**src/rtl/adder_pipe_arbiter.sv**
```systemverilog
// Four-way scheduler sharing a 2-stage nibble-split 8-bit adder, with flush FSM.
// Define ADDER_ARB_FIXED_PRI_EN for fixed priority (lowest index wins).
module adder_pipe_arbiter #(
  parameter int NREQ = 4
) (
  input  logic                     enable,
  input  logic                     rst,
  input  logic [NREQ-1:0]          req,
  input  logic [8*NREQ-1:0]        a_in,
  input  logic [8*NREQ-1:0]        b_in,
  input  logic [NREQ-1:0]          cin_in,
  output logic [NREQ-1:0]          gnt,
  output logic                     rsp_valid,
  output logic [$clog2(NREQ)-1:0]  rsp_id,
  output logic [7:0]               rsp_sum,
  output logic                     rsp_cout,
  input  logic                     flush_req,
  output logic                     flush_done
);

  localparam int IDW = $clog2(NREQ);

  typedef enum logic [1:0] {
    RUN,
    DRAIN,
    HALT
  } state_t;

  typedef struct packed {
    logic           valid;
    logic [IDW-1:0] id;
    logic [3:0]     low;
    logic           c4;
    logic [3:0]     a_hi;
    logic [3:0]     b_hi;
  } s1_t;

  state_t         state;
  state_t         state_next;
  logic           run_ok;
  logic           done_next;
  logic           hit;
  logic           issue;
  logic [IDW-1:0] pick;
  logic [7:0]     a_sel;
  logic [7:0]     b_sel;
  logic           cin_sel;
  logic [4:0]     lo_sum;
  logic [4:0]     hi_sum;
  s1_t            s1;

  always_ff @(posedge enable or posedge rst) begin
    if (rst) state <= RUN;
    else     state <= state_next;
  end

  // The op held in the response register retires this cycle,
  // so only stage 1 can still be carrying work.
  always_comb begin
    state_next = state;
    unique case (state)
      RUN:     if (flush_req) state_next = DRAIN;
      DRAIN:   if (!s1.valid) state_next = HALT;
      HALT:    if (!flush_req) state_next = RUN;
      default: state_next = RUN;
    endcase
  end

  always_comb begin
    run_ok    = (state == RUN) && !flush_req && !rst;
    done_next = (state_next == HALT);
  end

  always_ff @(posedge enable or posedge rst) begin
    if (rst) flush_done <= 1'b0;
    else     flush_done <= done_next;
  end

`ifdef ADDER_ARB_FIXED_PRI_EN
  always_comb begin
    hit  = 1'b0;
    pick = '0;
    for (int i = 0; i < NREQ; i++) begin
      if (!hit && req[i]) begin
        hit  = 1'b1;
        pick = IDW'(i);
      end
    end
  end
`else
  logic [IDW-1:0] ptr;
  logic [IDW-1:0] cand;

  // Search starts one past the last winner and wraps.
  always_comb begin
    hit  = 1'b0;
    pick = '0;
    cand = '0;
    for (int k = 1; k <= NREQ; k++) begin
      cand = ptr + IDW'(k);
      if (!hit && req[cand]) begin
        hit  = 1'b1;
        pick = cand;
      end
    end
  end

  always_ff @(posedge enable or posedge rst) begin
    if (rst)        ptr <= IDW'(NREQ - 1);
    else if (issue) ptr <= pick;
  end
`endif

  assign issue = run_ok && hit;
  assign gnt   = issue ? (NREQ'(1) << pick) : '0;

  always_comb begin
    a_sel   = '0;
    b_sel   = '0;
    cin_sel = 1'b0;
    for (int i = 0; i < NREQ; i++) begin
      if (pick == IDW'(i)) begin
        a_sel   = a_in[8*i +: 8];
        b_sel   = b_in[8*i +: 8];
        cin_sel = cin_in[i];
      end
    end
  end

  assign lo_sum = {1'b0, a_sel[3:0]}
                + {1'b0, b_sel[3:0]}
                + {4'b0, cin_sel};

  always_ff @(posedge enable or posedge rst) begin
    if (rst) begin
      s1 <= '0;
    end else begin
      s1.valid <= issue;
      if (issue) begin
        s1.id   <= pick;
        s1.low  <= lo_sum[3:0];
        s1.c4   <= lo_sum[4];
        s1.a_hi <= a_sel[7:4];
        s1.b_hi <= b_sel[7:4];
      end
    end
  end

  assign hi_sum = {1'b0, s1.a_hi}
                + {1'b0, s1.b_hi}
                + {4'b0, s1.c4};

  always_ff @(posedge enable or posedge rst) begin
    if (rst) begin
      rsp_valid <= 1'b0;
      rsp_id    <= '0;
      rsp_sum   <= '0;
      rsp_cout  <= 1'b0;
    end else begin
      rsp_valid <= s1.valid;
      if (s1.valid) begin
        rsp_id   <= s1.id;
        rsp_sum  <= {hi_sum[3:0], s1.low};
        rsp_cout <= hi_sum[4];
      end
    end
  end

endmodule

```
**config.mk**
```make
export PLATFORM = ihp-sg13g2
export DESIGN_NAME = adder_pipe_arbiter
export DESIGN_NICKNAME = d
export VERILOG_FILES = /design/src/rtl/adder_pipe_arbiter.sv
export SDC_FILE = /design/constraint.sdc
export NUM_CORES = 1
export LEC_CHECK = 0
export BUFFER_PORTS_ARGS = -buffer_cell sg13g2_buf_1
export CORE_MARGIN = 24
export CORE_UTILIZATION = 25
export DETAILED_ROUTE_END_ITERATION = 8
export HOLD_SLACK_MARGIN = 0.03
export PLACE_DENSITY = 0.47
export SLEW_MARGIN = 0
export SYNTH_ARGS = -nofsm -noshare
export SYNTH_HDL_FRONTEND = slang
export SYNTH_SLANG_ARGS = --single-unit
export TNS_END_PERCENT = 10
```
**constraint.sdc**
```tcl
create_clock -name enable -period 2.3 [get_ports enable]
set_input_delay 0 -clock enable [delete_from_list [all_inputs] [get_ports enable]]
set_output_delay 0 -clock enable [all_outputs]
set_load 0.005 [all_outputs]
```
# Word-level counts from Yosys, hierarchy flattened
# Cells that the tools add are included.
# word_totals
regBits	33
latch_bits	0
mem_bits_rw	0
mem_bits_ro	0
input_bits	75
output_inout_bits	17
word_cells	77
memories	0
# classes
n_addsub	7
multipliers	0
div_mod_pow	0
order_cmp	4
eq_ne	6
shifts	1
n_mux	33
bitwise_logic	0
reduce_logical	13
# op_table
operator	n
8-bit two-way mux	8
2-bit two-way mux	7
2-bit by 3-bit less-than comparator with 1-bit output, second input constant	4
1-bit two-way mux	12
4-bit by 4-bit adder with 5-bit output	2
5-bit by 1-bit adder with 5-bit output	2
1-bit binary-select mux with 2-bit select	4
2-bit equality test, second input constant	4
1-bit logical AND	6
2-bit one-hot mux with 3 select lines	1
1-bit zero test	5
2-bit adder, second input constant	2
2-bit by 1-bit equality test with 1-bit output, second input constant	2
2-bit zero test	2
4-bit two-way mux	1
1-bit by 2-bit left shift with 4-bit output, first input constant	1
2-bit by 1-bit adder with 2-bit output, second input constant	1

# Logic depth before layout (Yosys ltp)
# Gate-level depths: netlist (run 1).
# logic_depth
ltp_word	20
ltp_mapped	10
ltp_nobuf	8

# Least setup slack after synthesis (run 1)
# OpenSTA, ideal clock, no wires.
# synth_timing
kind	register to register
startpoint	reg ptr[1]
endpoint	reg s1[12] (netlist bit)
setup_time_ns	0.128
arrival_time_ns	1.454
setup_slack_ns	0.719
stages_incl_launch_ff	10
n_path_buf	1
period_less_slack_ns	1.581
path_cell_list	dfrbpq_1 > nand2b_2 > a21oi_1 > or3_1 > buf_4 > a221oi_1 > o21ai_1 > a221oi_1 > or4_1 > nand3_1
# synth_via
elab_chain_cells	20
# synth_lines
item	line_no	rtl
start: declaration	91	logic [IDW-1:0] ptr;
start signal: assignment	109	if (rst) ptr <= IDW'(NREQ - 1);
start signal: assignment	110	else if (issue) ptr <= pick;
2-bit by 1-bit adder with 2-bit output	100	cand = ptr + IDW'(k);
1-bit binary-select mux with 2-bit select	101	if (!hit && req[cand]) begin
1-bit two-way mux (not written as such)	101	
1-bit two-way mux	101	
1-bit zero test	101	
1-bit logical AND	101	
1-bit two-way mux	101	
1-bit zero test	101	
1-bit logical AND	101	
1-bit two-way mux	101	
1-bit zero test	101	
1-bit logical AND	101	
2-bit two-way mux	101	
2-bit zero test	122	if (pick == IDW'(i)) begin
8-bit two-way mux (4 in series)	122	
4-bit by 4-bit adder with 5-bit output	131	+ {1'b0, b_sel[3:0]}
5-bit by 1-bit adder with 5-bit output	132	+ {4'b0, cin_sel};
end: declaration	50	s1_t s1;
# Parallel ways exist; a longest one is shown, timed or not. The select of a mux whose other input is x is not followed.
# A chain may end at the register's enable or synchronous reset.

# Final worst setup path (run 1)
# Ends and elaborated chain as after synthesis.

==> flow_summary.toml, run 1 <==
[place]
gp_congestion = 0.545
port_buffers = 91
dp_hpwl_mm = 8.02

[clock_tree]
ctsLongestPathBuffers = 2
clock_latency_ns = 0.22
cts_buffers = 9
cts_max_level = 3
clock-root-buffer = "buf_4"
cts_tree = "built"
cts_post_setup_buffers_inserted = 0
cts_hold_buffers = 1
cts_resized = 0
path_clk_slew_ns = 0.04
clkSinkCount = 32

[timing]
fmax_ghz = 0.506
holdWs_ns = 0.0382
final.setup.tns_ns = 0
slew-limit-headroom_pct = 75.9
tightest_slew_ns = 0.605
timing.final.crit_share_pct = 85.9
period_minus_slack_ns = 1.98
setup_viol = 0
report.final.slew_viol_count = 0
drv_fanout = 0
rsz0062_at_grt = "false"
skew_ns = 0.00532
hold_violations = 0

[cells_and_area]
fill_cells = 948
final_common_cell = "buf_1"
final_cell_mix = "105 x buf_1, 32 x dfrbpq_1, 17 x mux2_1, 16 x mux4_1"
layout-drive-gt1-share_pct = 3.68
diodes = 0
final_util_pct = 31.9
syn_to_final_growth_pct = 21.8
nets = 376

[route]
drcViolationCount = 0
drt-pass1-iter-count = 4
drt_wl_total_mm = 9.28
vias = 1783
drt_iter0_markers = 75
wl_metal3_mm = 4.21
wl_per_cell_um = 31.0
wl_metal4_um = 12
drt.antenna.violating_nets = 0
wl_metal2_mm = 5.07
top_layer = "Metal4"
viasPerCell = 5.96

[logic_synthesis]
yosys_warnings = 1
yosysSeqAreaShare_pct = 41.9
synthesis.instances = 193
avgSynthCellArea_um2 = 19.4
syn-num-nets = 268
syn_area_um2 = 3740
yosysUniqueCellTypes = 30
ys_ff_latch = 32
synth_flop_cell = "dfrbpq_1"

[grt]
grt.total_usage_pct = 4.38
grt_antenna_before_repair = 0
grt_pass1_wl_mm = 13.7
gr-total-overflow = 0
grt_max_degree = 9
grt_pass1_vias = 1946

[power_and_ir_drop]
power_mw = 2.53
power.density_nw_per_um2 = 556
leakagePower_nw = 627
ir_drop_mv = 4.16

[critical_path]
worstReg2RegStart = "ptr[1]$_DFFE_PP1P_"
r2r-end = "s1[12]$_DFFE_PP0P_"
required_ns = 2.39
cp-start-kind = "flop"
cp_max_fo = 7
path_class = "flop to flop"
worst_ep_arrival_time_ns = 2.07
r2r_slack_ns = 0.32
end_kind = "flop"
r2r_cells = 7

[floorplanning]
dieArea_um2 = 29000
core_area_um2 = 14300
row_count = 31
io_pins = 92
tap_cells = 0
start_util_pct = 26.2
die_x_um = 170
die_h_um = 170

[run_status]
status = "finished, final reports clean"

[job]
max_cap_viol_count = 0

[worst_hold_path]
hold_path_class = "input port to async pin"
[worst max-delay path, stage by stage, from the launching register on]
cell and delay, ns:
dfrbpq_1 0.22, nand2b_2 0.13, a21oi_1 0.07, o21ai_1 0.49, mux4_1 0.41, a221oi_1 0.29, or4_1 0.17, nand3_1 0.08
[power by group]
group          internal (mW)  switching (mW)
Clock                  0.143           0.129
Sequential              1.10           0.112
Combinational          0.581           0.465
Total                   1.83           0.707
[flip-flops by register name, indices dropped and copies added (netlist names)]
name / cells
flush_done: 1
ptr: 2
rsp_cout: 1
rsp_id: 2
rsp_sum: 8
rsp_valid: 1
s1: 16
state: 1
[synthesized netlist by cell type, types with 2 or more instances]
cell,number,area (µm²)
dfrbpq_1,32,1570
mux2_1,17,308
mux4_1,16,610
inv_1,13,70.8
o21ai_1,13,118
a21oi_1,12,109
nand2_1,11,79.8
nor2_1,11,79.8
nor3_1,11,99.8
xnor2_1,11,160
buf_1,5,36.3
a221oi_1,4,58.1
and3_1,4,50.8
nand2b_1,4,36.3
nand3_1,4,36.3
a21o_1,3,38.1
and2_1,3,27.2
xor2_1,3,43.5
buf_2,2,18.1
nand3b_1,2,25.4
nor4_1,2,21.8
or4_1,2,29.0
[layout make-up]
type                            instances  area (µm²)  area share [%]
Clock buffer                            9         131            2.87
Inverter                               13        70.8            1.55
Multi-Input combinational cell        139        2010            44.1
Timing Repair Buffer                  106         778            17.1
Sequential cell                        32        1570            34.4
[cell families after synthesis]
logic type | after synthesis | share of synthesized area, %
and+or+nand+nor | 58 | 14.2
muxes | 34 | 25.1
AOI/OAI and AO/OA | 33 | 8.93
DFF | 32 | 41.9
buffers and inverters | 22 | 4.37
xor gates and xnor gates | 14 | 5.44
[worst max path at each step]
stage,startpoint,end,slack [ns],cells after the start
after floorplan,ptr[1]$_DFFE_PP1P_,s1[12]$_DFFE_PP0P_,0.72,9
after detailed placement,ptr[1]$_DFFE_PP1P_,s1[12]$_DFFE_PP0P_,0.34,7
after global placement,ptr[1]$_DFFE_PP1P_,s1[12]$_DFFE_PP0P_,0.39,7
after CTS,ptr[1]$_DFFE_PP1P_,s1[12]$_DFFE_PP0P_,0.32,7
final,ptr[1]$_DFFE_PP1P_,s1[12]$_DFFE_PP0P_,0.32,7
after global routing,ptr[1]$_DFFE_PP1P_,s1[12]$_DFFE_PP0P_,0.16,7
[through the flow]
stage               area [µm²]  setup WS, ns  cells
floorplan                 3740         0.719    193
global route              4550         0.161    299
detailed placement        4410         0.343    289
global placement          4410         0.393    289
CTS                       4550         0.321    299
finish                    4550         0.324    299
[routing by layer]
metal	up-vias	global-route usage, %
Metal1	964	-
Metal2	813	10.8
Metal3	6	7.12
Metal4	0	0
Metal5	-	0
Power figures use the tool's default switching activity.
==> inputs of run 2 (changes only) <==
Settings changed: CTS_BUF_LIST set to sg13g2_buf_16.
==> run 2 against run 1 <==
  * Sequential power is essentially flat
  * Critical path depth is the same
  * Highest routed layer unchanged
  * Flip-flop and latch count unchanged
  * Clock skew down 0.0030 ns
  * Largest cell class unchanged
==> flow_summary.toml, run 2 (synthesis results as in run 1) <==
[timing]
tightest_slew_ns = 0.605
skew_ns = 0.00232
fmax_ghz = 0.507
slew-limit-headroom_pct = 75.9
drv_fanout = 0
period_minus_slack_ns = 1.97
report.final.slew_viol_count = 0
setup_viol = 0
timing.final.crit_share_pct = 85.8
final.setup.tns_ns = 0
rsz0062_at_grt = "false"
hold_violations = 0

[floorplanning]
start_util_pct = 26.2
io_pins = 92
dieArea_um2 = 29000
die_x_um = 170
tap_cells = 0
row_count = 31
core_area_um2 = 14300
die_h_um = 170

[route]
drt.antenna.violating_nets = 0
drcViolationCount = 0
wl_metal3_mm = 4.21
vias = 1772
drt_wl_total_mm = 9.27
wl_metal4_um = 94
wl_metal2_mm = 4.96
viasPerCell = 5.95
drt-pass1-iter-count = 5
wl_per_cell_um = 31.1
drt_iter0_markers = 71

[run_status]
status = "finished, final reports clean"

[cells_and_area]
final_common_cell = "buf_1"
seqCellArea_um2 = 1570
final_util_pct = 33.7
nets = 375
layout-drive-gt1-share_pct = 3.69
largest_reg_flops = 16
final_cell_mix = "105 x buf_1, 32 x dfrbpq_1, 17 x mux2_1, 16 x mux4_1"
multi_input_area_um2 = 2010
top_register = "s1"
diodes = 0
syn_to_final_growth_pct = 28.8
reg_top3 = "s1: 16 flops, rsp_sum: 8 flops"
fill_cells = 927

[grt]
grt_pass1_vias = 1946
gr-total-overflow = 0
grt_antenna_before_repair = 0
gr-usage-metal3_pct = 7.15
grt_pass1_wl_mm = 13.7
grt.total_usage_pct = 4.42
grtUsagemetal2_pct = 10.9
grt_max_degree = 9
metal4_usage_pct = 0
busiest_layer = "Metal2"

[critical_path]
end_kind = "flop"
crit_start = "ptr[1]$_DFFE_PP1P_"
required_ns = 2.33
worstReg2RegStart = "ptr[1]$_DFFE_PP1P_"
max_stage_delay_ns = 0.49
cp-start-kind = "flop"
cp_cell_sequence = "nand2b_2 > a21oi_1 > o21ai_1 > mux4_1 > a221oi_1 > or4_1 > nand3_1"
cp.depth = 7
crit_buf_inv = 0
cp-endpoint = "s1[12]$_DFFE_PP0P_"
r2r_cells = 7
worst_ep_arrival_time_ns = 2.00
r2r_slack_ns = 0.33
path_class = "flop to flop"
crit_family = "compound AO/OA/AOI/OAI gates"
crit_slowest_cell = "o21ai_1"
cp_max_fo = 7
r2r-end = "s1[12]$_DFFE_PP0P_"

[place]
port_buffers = 91
dp_hpwl_mm = 8.02
gp_congestion = 0.545

[clock_tree]
clkSinkCount = 32
ctsLongestPathBuffers = 2
cts_hold_buffers = 0
cts_buffers = 9
path_clk_slew_ns = 0.02
clock-root-buffer = "buf_16"
cts_resized = 0
cts_tree = "built"
cts_max_level = 3
clock_latency_ns = 0.16
cts_post_setup_buffers_inserted = 0

[worst_hold_path]
hold_path_class = "input port to flop"

[job]
max_cap_viol_count = 0

[power_and_ir_drop]
power.density_nw_per_um2 = 629
power_mw = 3.03
leakagePower_nw = 620
ir_drop_mv = 4.21
## run 2: cell types whose count changed in the layout (fill, tap and decap cells not counted)
| cell | previous run | this run |
|---|---|---|
| buf_16 | 0 | 9 |
| buf_4 | 9 | 0 |
| dlygate4sd3_1 | 1 | 0 |
## run 2: area by class of cell
cell class / count / area share (%)
Sequential cell: 32 / 32.6
Clock buffer: 9 / 8.48
Inverter: 13 / 1.47
Multi-Input combinational cell: 139 / 41.7
Timing Repair Buffer: 105 / 15.8
## run 2: routing by layer
metal,vias to the layer above,share of wire [%]
Metal4,0,1.0
Metal5,-,0
Metal2,795,54
Metal1,961,-
Metal3,16,45
## run 2: worst register-to-register path, stage by stage (launching register included)
cell and delay, ns:
dfrbpq_1 0.21, nand2b_2 0.13, a21oi_1 0.07, o21ai_1 0.49
mux4_1 0.41, a221oi_1 0.29, or4_1 0.18, nand3_1 0.08
## run 2: report_power, final
group          switching, mW  internal (mW)  total [mW]
sequential             0.112           1.11        1.22
clock                  0.197          0.567       0.764
combinational          0.464          0.580        1.04
total                  0.773           2.25        3.03
## run 2: worst min-delay path by stage
stage	end	slack, ns	startpoint	cells after the start
after global placement	flush_done$_DFF_PP0_	0.20	flush_req	3
after global routing	flush_done$_DFF_PP0_	0.04	flush_req	3
after floorplan	flush_done$_DFF_PP0_	0.11	flush_req	2
after detailed placement	flush_done$_DFF_PP0_	0.20	flush_req	3
after CTS	flush_done$_DFF_PP0_	0.03	flush_req	3
final	flush_done$_DFF_PP0_	0.04	flush_req	3
## run 2: per-stage QoR
stage               area [µm²]  cells  setup WS [ns]  hold slack [ns]
CTS                       4820    298          0.327           0.0316
floorplan                 3740    193          0.719            0.105
global route              4820    298          0.171           0.0354
finish                    4820    298          0.326           0.0386
global placement          4410    289          0.393            0.198
detailed placement        4410    289          0.343            0.204
==> inputs of run 3 (changes only) <==
Settings changed: CAP_MARGIN set to 5, CORE_UTILIZATION 25 to 44, PLACE_DENSITY 0.47 to 0.74.
==> run 3 against run 2 <==
  * Sequential power about the same
  * Clock skew is 0.0025 ns higher
  * Register-to-register slack improved by 0.03 ns
  * Via count grew 1.4%
  * Die area down 32%
  * Cell count is 0.67% higher
  * Combinational power is essentially flat
  * Global-route usage rose by 1.7 points
  * Final area up 0.49%
  * Non-clock buffer count increased by 2
  * Critical path type unchanged
==> flow_summary.toml, run 3 (synthesis results as in run 1) <==
[critical_path]
cp-start-kind = "flop"
required_ns = 2.33
cp_max_fo = 7
r2r-end = "s1[12]$_DFFE_PP0P_"
cp_cell_sequence = "nand2b_2 > a21oi_1 > o21ai_1 > mux4_1 > a221oi_1 > or4_1 > nand3_1"
max_stage_delay_ns = 0.47
r2r_cells = 7
worstReg2RegStart = "ptr[1]$_DFFE_PP1P_"
crit_buf_inv = 0
end_kind = "flop"
crit_slowest_cell = "o21ai_1"
crit_family = "compound AO/OA/AOI/OAI gates"
r2r_slack_ns = 0.35
crit_start = "ptr[1]$_DFFE_PP1P_"
path_class = "flop to flop"
worst_ep_arrival_time_ns = 1.98

[timing]
hold_violations = 0
setup_viol = 0
skew_ns = 0.00482
timing.final.crit_share_pct = 84.6
fmax_ghz = 0.514
rsz0062_at_grt = "false"
report.final.slew_viol_count = 0
final.setup.tns_ns = 0
tightest_slew_ns = 0.590
drv_fanout = 0
slew-limit-headroom_pct = 76.5
period_minus_slack_ns = 1.95

[power_and_ir_drop]
sw_frac_of_total_pct = 25.0
leakagePower_nw = 231
p_switching_mw = 0.751
p_int_mw = 2.25
pwr-share-comb_pct = 34.2
power.density_nw_per_um2 = 621
ir_drop_mv = 3.63
power_frac_seq_pct = 40.6
clockPowerShare_pct = 25.2

[place]
gp_congestion = 0.538
port_buffers = 91
dp_hpwl_mm = 7.29

[cells_and_area]
layout-drive-gt1-share_pct = 3.67
multi_input_area_um2 = 2010
fill_cells = 410
largest_reg_flops = 16
nets = 377
final_common_cell = "buf_1"
reg_top3 = "s1: 16 flops, rsp_sum: 8 flops"
syn_to_final_growth_pct = 29.5
diodes = 0
final_cell_mix = "106 x buf_1, 32 x dfrbpq_1, 17 x mux2_1, 16 x mux4_1"
seqCellArea_um2 = 1570
final_util_pct = 60.4
top_register = "s1"

[route]
drt.antenna.violating_nets = 0
wl_per_cell_um = 28.2
drcViolationCount = 0
viasPerCell = 5.99
vias = 1796
drt_wl_total_mm = 8.47
drt-pass1-iter-count = 4
drt_iter0_markers = 87

[grt]
grt_antenna_before_repair = 0
grt_pass1_vias = 1927
grt_pass1_wl_mm = 12.9
grt.total_usage_pct = 6.15
gr-total-overflow = 0
grt_max_degree = 9

[floorplanning]
dieArea_um2 = 19600
start_util_pct = 46.6
die_h_um = 140
io_pins = 92
tap_cells = 0
row_count = 23
die_x_um = 140
core_area_um2 = 8010

[clock_tree]
path_clk_slew_ns = 0.02
cts_buffers = 9
clkSinkCount = 32
cts_max_level = 3
clock-root-buffer = "buf_16"
ctsLongestPathBuffers = 2
clock_latency_ns = 0.16
cts_post_setup_buffers_inserted = 0
cts_resized = 0
cts_hold_buffers = 1
cts_tree = "built"

[worst_hold_path]
worstHoldPathCells = 4
hold_start = "b_in[30]"
min_to = "s1[2]$_DFFE_PP0P_"
hold_path_class = "input port to flop"

[job]
max_cap_viol_count = 0

[run_status]
status = "finished, final reports clean"
## run 3: metrics by stage
stage / area (µm²) / std cells / power, mW / hold WS, ns / setup slack [ns]
6_report: 4840 / 300 / 3.00 / 0.181 / 0.355
5_1_grt: 4840 / 300 / 3.18 / 0.183 / 0.200
3_5_place_dp: 4410 / 290 / 2.26 / 0.199 / 0.384
3_3_place_gp: 4410 / 290 / 2.23 / 0.198 / 0.462
2_1_floorplan: 3740 / 193 / 2.03 / 0.105 / 0.719
4_1_cts: 4840 / 300 / 3.03 / 0.172 / 0.385
## run 3: worst reg2reg max path, stage delays in order (launching register included)
cell,delay (ns)
dfrbpq_1,0.22
nand2b_2,0.13
a21oi_1,0.07
o21ai_1,0.47
mux4_1,0.40
a221oi_1,0.29
or4_1,0.18
nand3_1,0.06
## run 3: final cells by class
type	count	area share [%]
Sequential cell	32	32.4
Clock buffer	9	8.44
Timing Repair Buffer	107	16.2
Inverter	13	1.46
Multi-Input combinational cell	139	41.5
## run 3: power groups by stage
stage	clock, mW	combinational [mW]	sequential (mW)
final	0.757	1.03	1.22
after global routing	0.788	1.14	1.25
after CTS	0.768	1.04	1.22
after detailed placement	0	1.03	1.23
after global placement	0	1.01	1.22
after floorplan	0	0.836	1.20
## run 3: worst max path at each step
stage	end	depth (start not counted)
final	s1[12]$_DFFE_PP0P_	7
after global routing	s1[12]$_DFFE_PP0P_	9
after CTS	s1[12]$_DFFE_PP0P_	7
after detailed placement	s1[12]$_DFFE_PP0P_	7
after global placement	s1[12]$_DFFE_PP0P_	7
after floorplan	s1[12]$_DFFE_PP0P_	9
## run 3: routing by layer
metal   GRT usage, %  routed length (µm)  vias to the layer above  share of wire [%]
Metal1             -                   -                      965                  -
Metal2          16.0                4570                      807                 54
Metal5             0                   0                        -                  0
Metal4             0                 124                        0                1.5
Metal3          9.41                3780                       24                 45
